$ cat config.mk
export PLATFORM = ihp-sg13g2
export DESIGN_NAME = clause_stream_memory
export DESIGN_NICKNAME = d
export VERILOG_FILES = /design/src/rtl/sat_pkg.sv /design/src/rtl/clause_row_ram.sv /design/src/rtl/clause_stream_memory.sv
export SDC_FILE = /design/constraint.sdc
export NUM_CORES = 2
export LEC_CHECK = 0
export BUFFER_PORTS_ARGS = -buffer_cell sg13g2_buf_4
export CAP_MARGIN = 20
export CORE_UTILIZATION = 33
export CTS_CLUSTER_DIAMETER = 100
export CTS_CLUSTER_SIZE = 6
export DETAILED_ROUTE_END_ITERATION = 7
export PLACE_DENSITY_LB_ADDON = 0.2
export SETUP_SLACK_MARGIN = 0.05
export SYNTH_ARGS = -nofsm -noshare
export SYNTH_HDL_FRONTEND = slang
export SYNTH_SLANG_ARGS = --single-unit
$ cat constraint.sdc
create_clock -name clk -period 17.3 [get_ports clk]
set_input_delay 1.73 -clock clk [delete_from_list [all_inputs] [get_ports clk]]
set_output_delay 1.73 -clock clk [all_outputs]
set_load 0.05 [all_outputs]
$ cat src/rtl/sat_pkg.sv
// Shared types, sizing helpers and FSM states for the SAT clause store.
// Ports: none (package).
package sat_pkg;

  localparam int VAR_ID_BITS = 8;
  localparam int NUM_VARS_PER_CLAUSE = 3;

  typedef struct packed {
    logic                   neg;
    logic [VAR_ID_BITS-1:0] var_id;
  } literal_t;

  typedef literal_t [NUM_VARS_PER_CLAUSE-1:0] clause_t;

  typedef enum logic {
    IDLE   = 1'b0,
    STREAM = 1'b1
  } stream_state_e;

  function automatic int lit_w(input int vb);
    return vb + 1;
  endfunction

  function automatic int clause_w(input int vb, input int nv);
    return (vb + 1) * nv;
  endfunction

  function automatic int rows_of(input int nc, input int npc);
    return nc / npc;
  endfunction

  function automatic int row_w(input int r);
    return (r > 1) ? $clog2(r) : 1;
  endfunction

endpackage

$ cat src/rtl/clause_row_ram.sv
// Row-organised clause storage: per-clause write enables, registered read.
// Ports: clk, rst, i_we/i_wrow/i_wdata (write), i_re/i_rrow -> o_rdata (read).
module clause_row_ram #(
  parameter int ROWS     = 4,
  parameter int ROW_W    = 2,
  parameter int CLAUSE_W = 27,
  parameter int NPC      = 16
) (
  input  logic                    clk,
  input  logic                    rst,
  input  logic [NPC-1:0]          i_we,
  input  logic [ROW_W-1:0]        i_wrow,
  input  logic [CLAUSE_W-1:0]     i_wdata,
  input  logic                    i_re,
  input  logic [ROW_W-1:0]        i_rrow,
  output logic [CLAUSE_W*NPC-1:0] o_rdata
);

  logic [CLAUSE_W*NPC-1:0] r_mem [ROWS];
  logic [CLAUSE_W*NPC-1:0] r_rdata;

  always_ff @(posedge clk) begin
    for (int k = 0; k < NPC; k++) begin
      if (i_we[k]) begin
        r_mem[i_wrow][k*CLAUSE_W +: CLAUSE_W] <= i_wdata;
      end
    end
  end

  // Read register holds its value while i_re is low, which is what
  // keeps the output beat stable under backpressure.
  always_ff @(posedge clk or posedge rst) begin
    if (rst) begin
      r_rdata <= '0;
    end else if (i_re) begin
      r_rdata <= r_mem[i_rrow];
    end
  end

  assign o_rdata = r_rdata;

endmodule

$ cat src/rtl/clause_stream_memory.sv
// Writable clause store streaming one row of clauses per valid/ready beat.
// Ports: wr_* load port, start/stop/loop_mode/num_rows control, out_* stream,
// busy/done/pass_cnt status. Macro CLAUSE_STREAM_STALL_CNT_EN adds stall_cnt.
module clause_stream_memory
  import sat_pkg::*;
#(
  parameter int NUM_CLAUSES           = 64,
  parameter int VAR_ID_BITS           = 8,
  parameter int NUM_VARS_PER_CLAUSE   = 3,
  parameter int NUM_CLAUSES_PER_CYCLE = 16,
  localparam int CLAUSE_W = clause_w(VAR_ID_BITS, NUM_VARS_PER_CLAUSE),
  localparam int ROWS     = rows_of(NUM_CLAUSES, NUM_CLAUSES_PER_CYCLE),
  localparam int ROW_W    = row_w(ROWS),
  localparam int ADDR_W   = $clog2(NUM_CLAUSES),
  localparam int SLICE_W  = CLAUSE_W * NUM_CLAUSES_PER_CYCLE
) (
  input  logic                clk,
  input  logic                rst,
  input  logic                wr_en,
  input  logic [ADDR_W-1:0]   wr_addr,
  input  logic [CLAUSE_W-1:0] wr_clause,
  output logic                wr_err,
  input  logic                start,
  input  logic                stop,
  input  logic                loop_mode,
  input  logic [ROW_W:0]      num_rows,
  output logic                busy,
  output logic                out_valid,
  input  logic                out_ready,
  output logic [SLICE_W-1:0]  out_slice,
  output logic [ROW_W-1:0]    out_row,
  output logic                out_last,
  output logic                done,
  output logic [15:0]         pass_cnt
`ifdef CLAUSE_STREAM_STALL_CNT_EN
  ,
  output logic [31:0]         stall_cnt
`endif
);

  localparam int NPC    = NUM_CLAUSES_PER_CYCLE;
  localparam int NEFF_W = ROW_W + 1;

  stream_state_e      r_state, w_nxt_state;
  logic               r_valid, w_nxt_valid;
  logic [ROW_W-1:0]   r_row, w_nxt_row;
  logic               r_last, w_nxt_last;
  logic               r_done, w_nxt_done;
  logic               r_loop, w_nxt_loop;
  logic [NEFF_W-1:0]  r_neff, w_nxt_neff;
  logic [15:0]        r_pass, w_nxt_pass;
  logic               r_wr_err;

  logic               w_hs;
  logic               w_re;
  logic               w_start_acc;
  logic               w_wr_ok;
  logic [NEFF_W-1:0]  w_neff_in;
  logic [ROW_W-1:0]   w_wr_row;
  logic [NPC-1:0]     w_we;
  int                 w_wr_idx;

  assign w_start_acc = (r_state == IDLE) && start;
  assign w_wr_ok     = wr_en && (r_state == IDLE) && !start;
  assign w_hs        = r_valid && out_ready;

  // Zero or oversize row counts select the full memory.
  assign w_neff_in =
    (num_rows == '0 || num_rows > NEFF_W'(ROWS)) ?
    NEFF_W'(ROWS) : num_rows;

  assign w_wr_row = ROW_W'(int'(wr_addr) / NPC);
  assign w_wr_idx = int'(wr_addr) % NPC;
  assign w_we     = w_wr_ok ? (NPC'(1) << w_wr_idx) : '0;

  always_comb begin
    w_nxt_state = r_state;
    w_nxt_valid = r_valid;
    w_nxt_row   = r_row;
    w_nxt_last  = r_last;
    w_nxt_done  = 1'b0;
    w_nxt_loop  = r_loop;
    w_nxt_neff  = r_neff;
    w_nxt_pass  = r_pass;
    w_re        = 1'b0;
    unique case (r_state)
      IDLE: begin
        if (start) begin
          w_nxt_state = STREAM;
          w_nxt_valid = 1'b1;
          w_nxt_row   = '0;
          w_nxt_loop  = loop_mode;
          w_nxt_neff  = w_neff_in;
          w_nxt_last  = (w_neff_in == NEFF_W'(1));
          w_nxt_pass  = '0;
          w_re        = 1'b1;
        end
      end
      STREAM: begin
        if (stop) begin
          w_nxt_state = IDLE;
          w_nxt_valid = 1'b0;
        end else if (w_hs) begin
          if (!r_last) begin
            w_nxt_row  = r_row + ROW_W'(1);
            // Next row is last when r_row+1 == n_eff-1.
            w_nxt_last = (NEFF_W'(r_row) + NEFF_W'(2)) == r_neff;
            w_re       = 1'b1;
          end else if (r_loop) begin
            w_nxt_row  = '0;
            w_nxt_last = (r_neff == NEFF_W'(1));
            w_re       = 1'b1;
            if (r_pass != 16'hFFFF) begin
              w_nxt_pass = r_pass + 16'd1;
            end
          end else begin
            w_nxt_state = IDLE;
            w_nxt_valid = 1'b0;
            w_nxt_done  = 1'b1;
          end
        end
      end
      default: begin
        w_nxt_state = IDLE;
        w_nxt_valid = 1'b0;
      end
    endcase
  end

  always_ff @(posedge clk or posedge rst) begin
    if (rst) begin
      r_state  <= IDLE;
      r_valid  <= 1'b0;
      r_row    <= '0;
      r_last   <= 1'b0;
      r_done   <= 1'b0;
      r_loop   <= 1'b0;
      r_neff   <= '0;
      r_pass   <= '0;
      r_wr_err <= 1'b0;
    end else begin
      r_state  <= w_nxt_state;
      r_valid  <= w_nxt_valid;
      r_row    <= w_nxt_row;
      r_last   <= w_nxt_last;
      r_done   <= w_nxt_done;
      r_loop   <= w_nxt_loop;
      r_neff   <= w_nxt_neff;
      r_pass   <= w_nxt_pass;
      r_wr_err <= wr_en && !w_wr_ok;
    end
  end

`ifdef CLAUSE_STREAM_STALL_CNT_EN
  logic [31:0] r_stall;

  always_ff @(posedge clk or posedge rst) begin
    if (rst) begin
      r_stall <= '0;
    end else if (w_start_acc) begin
      r_stall <= '0;
    end else if (r_valid && !out_ready && r_stall != '1) begin
      r_stall <= r_stall + 32'd1;
    end
  end

  assign stall_cnt = r_stall;
`endif

  clause_row_ram #(
    .ROWS     (ROWS),
    .ROW_W    (ROW_W),
    .CLAUSE_W (CLAUSE_W),
    .NPC      (NPC)
  ) u_ram (
    .clk     (clk),
    .rst     (rst),
    .i_we    (w_we),
    .i_wrow  (w_wr_row),
    .i_wdata (wr_clause),
    .i_re    (w_re),
    .i_rrow  (w_nxt_row),
    .o_rdata (out_slice)
  );

  assign wr_err    = r_wr_err;
  assign busy      = (r_state == STREAM);
  assign out_valid = r_valid;
  assign out_row   = r_row;
  assign out_last  = r_last;
  assign done      = r_done;
  assign pass_cnt  = r_pass;

endmodule

==> metrics.cfg <==
[run_status]
status=finished with violations
violations=max-fanout violations

[worst_setup_path]
crit_path_frequent_cell=buf_1
crit_type=in -> reg
worstPathMaxFanout=8
critPathCaptureType=flip-flop
cp-start-kind=input pin
reg2regPathDepth=15
cp.required_ns=17.65
crit_path_cell_trace=buf_4, nand2_2, nand2b_2, nor3_1, buf_1, buf_1, buf_1, buf_1, buf_1, buf_1, buf_1, buf_1, buf_1, a21oi_1, o21ai_1
cp_num_buf_inv=10
r2r_end=u_ram.o_rdata[373]$_DFFE_PP0P_
max_stage_delay_ns=0.75
cp.arrival_ns=5.03
r2r_slack_ns=13.52
reg2reg_from=busy$_DFF_PP0_
critPathTopFamily=buffers and inverters
cp_slowest_cell=nor3_1

[timing]
maxSlewHeadroom=0.536
fin_crit_ns=4.68
rsz0062_at_grt=false
drv_fanout=4
setup_viol=0
tns_ns=0
drv_slew=0
period_share=0.271
skew_ns=0.0153
tightest_slew_ns=1.16
hold_viol=0
fmax_mhz=214
setup_slack_ns=12.62

[die]
tap_cells=0
rows=195
fp.dieH_um=777
dieArea_mm2=0.604
start_util=0.332
fp.coreArea_mm2=0.547
fp.dieW_um=777
ioPinCount=498

[synth]
ys_seq_elements=2187
yosysMostFrequentCell=dfrbpq_1
syn_area_mm2=0.182
synth_commonest_cells=dfrbpq_1, mux2_1, nand2_1
synthFlopType=dfrbpq_1
synth_top_cell_area_share=0.590
syn_inst=7533
synth.area.top_cells=dfrbpq_1, mux2_1, a221oi_1
synth_warnings=1
ys_seq_area_frac=0.590
synth.distinct_cells=38
synth_area_leader_cell=dfrbpq_1
synth_area_per_cell_um2=24.1

[global_route]
grt.overflow.total=0
grt_first_pass_wirelength_um=612000
antenna_found_initial=3
track_usage=0.0890
grt_pass1_vias=71100
grt_max_degree=17

[job]
maxCapViolations=0

[pwr]
ir_worst_vdd_v=0.00105
power.density_mw_per_mm2=64.0
p_leak_uw=22.1

[hold_path]
hold_start=u_ram.o_rdata[279]$_DFFE_PP0P_
hold_end=u_ram.o_rdata[279]$_DFFE_PP0P_
holdPathStages=2
hp-class=reg -> reg

[cells_and_area]
nets=10500
drive_gt1_frac=0.0942
diodes=0
syn_to_final_growth_pct=19.9

[drt]
vias_per_cell=6.12
avgRoutedWirePerCell_um=41.0
drc=0
wl_metal2_um=216000
firstDrtPassIters=4
num_vias=64100
ant_nets=0
wl_metal4_um=4830
wl_metal3_um=208000
drt_iter0_drc=2765
drt-total-wl_um=430000

[placement]
dpl.hpwl_um=331000
post-place-ws_ns=12.09
numPortBuffers=497
gp_congestion=0.507

[clock_network]
cts_sinks=2187
cts_buffer_depth=4
clk_root_buffer_cell=buf_16
clock_latency_ns=0.50
postCtsResizedCells=0
htreeDepth=6
postCtsSetupBuffers=0
cts.clk_slew.worst_paths_ns=0.02
cts_tree=built
ctsHoldBuffers=0
numCtsBuffers=437

layout by cell type, fill, tap and decap left out, drive strengths merged, types with 3 or more instances in the layout:
cell type,instances
a221oi,432
nor2,70
or2,4
a22oi,3
nand4,13
nor2b,14
nor3,12
mux2,2163
tiehi,1728
nand2b,8
dfrbpq,2187
nand3,25
or3,3
buf,1999
nand2,464
a21oi,444
nand3b,3
o21ai,453
inv,19
and2,434
state kept, by name (all words and copies together) (netlist names):
| register | count |
|---|---|
| done | 1 |
| wr_err | 1 |
| r_loop | 1 |
| u_ram.o_rdata | 432 |
| r_neff | 3 |
| out_valid | 1 |
| pass_cnt | 16 |
| out_last | 1 |
| out_row | 2 |
| u_ram.r_mem | 1728 |
| busy | 1 |
power by group:
| part | switching (uW) | total (uW) | internal [uW] |
|---|---|---|---|
| clock network | 1760 | 5580 | 3800 |
| logic | 641 | 988 | 345 |
| registers | 111 | 7360 | 7250 |
| total | 2510 | 13900 | 11400 |
worst max-delay path by stage:
stage	slack, ns	to	cells past startpoint	from
floorplan	7.65	busy$_DFF_PP0_	1	rst
global placement	12.18	u_ram.o_rdata[370]$_DFFE_PP0P_	15	out_ready
detailed placement	12.09	u_ram.o_rdata[373]$_DFFE_PP0P_	15	out_ready
CTS	12.76	u_ram.o_rdata[373]$_DFFE_PP0P_	15	out_ready
global route	12.44	u_ram.o_rdata[373]$_DFFE_PP0P_	15	out_ready
finish	12.62	u_ram.o_rdata[373]$_DFFE_PP0P_	15	out_ready
tightest hold or removal path: stages (launching register included):
cell	delay, ns
dfrbpq_1	0.18
nand2_1	0.04
o21ai_1	0.04
cell type report:
cell class                      count  area, um^2
Clock inverter                      8        61.7
Inverter                           11        65.3
Fill cell                       32200      329000
Timing Repair Buffer             1545       14800
Clock buffer                      454       20600
Multi-Input combinational cell   4554       62500
Sequential cell                  2187      107000
Tie cell                         1728       12500
cells by family after synthesis:
logic type / after synthesis / share of synthesized area
simple gates: 1056 / 0.0485
compound gates: 1334 / 0.0797
flops: 2187 / 0.590
buf+inv: 791 / 0.0659
other cells: 1 / 0.0000400
xor+xnor: 1 / 0.0000799
mux: 2163 / 0.216
metal layers:
metal | part of all wire | global-route usage | vias to the layer above
Metal5 | 0.0049 | 0.00161 | -
Metal4 | 0.011 | 0.00126 | 32
Metal3 | 0.48 | 0.158 | 667
Metal2 | 0.50 | 0.198 | 30400
Metal1 | - | - | 33000
stage by stage:
stage / hold WS (ns) / cells / utilization / instance area (um^2) / total power, uW
floorplan: 0.281 / 9260 / - / 194000 / 8240
global placement: 0.280 / 10000 / 0.361 / 197000 / 8390
detailed placement: 0.280 / 10000 / 0.361 / 197000 / 8400
CTS: 0.289 / 10500 / 0.398 / 218000 / 13900
global route: 0.299 / 10500 / 0.398 / 218000 / 14300
finish: 0.284 / 10500 / 0.398 / 218000 / 13900
(Power assumes the default switching activity.)
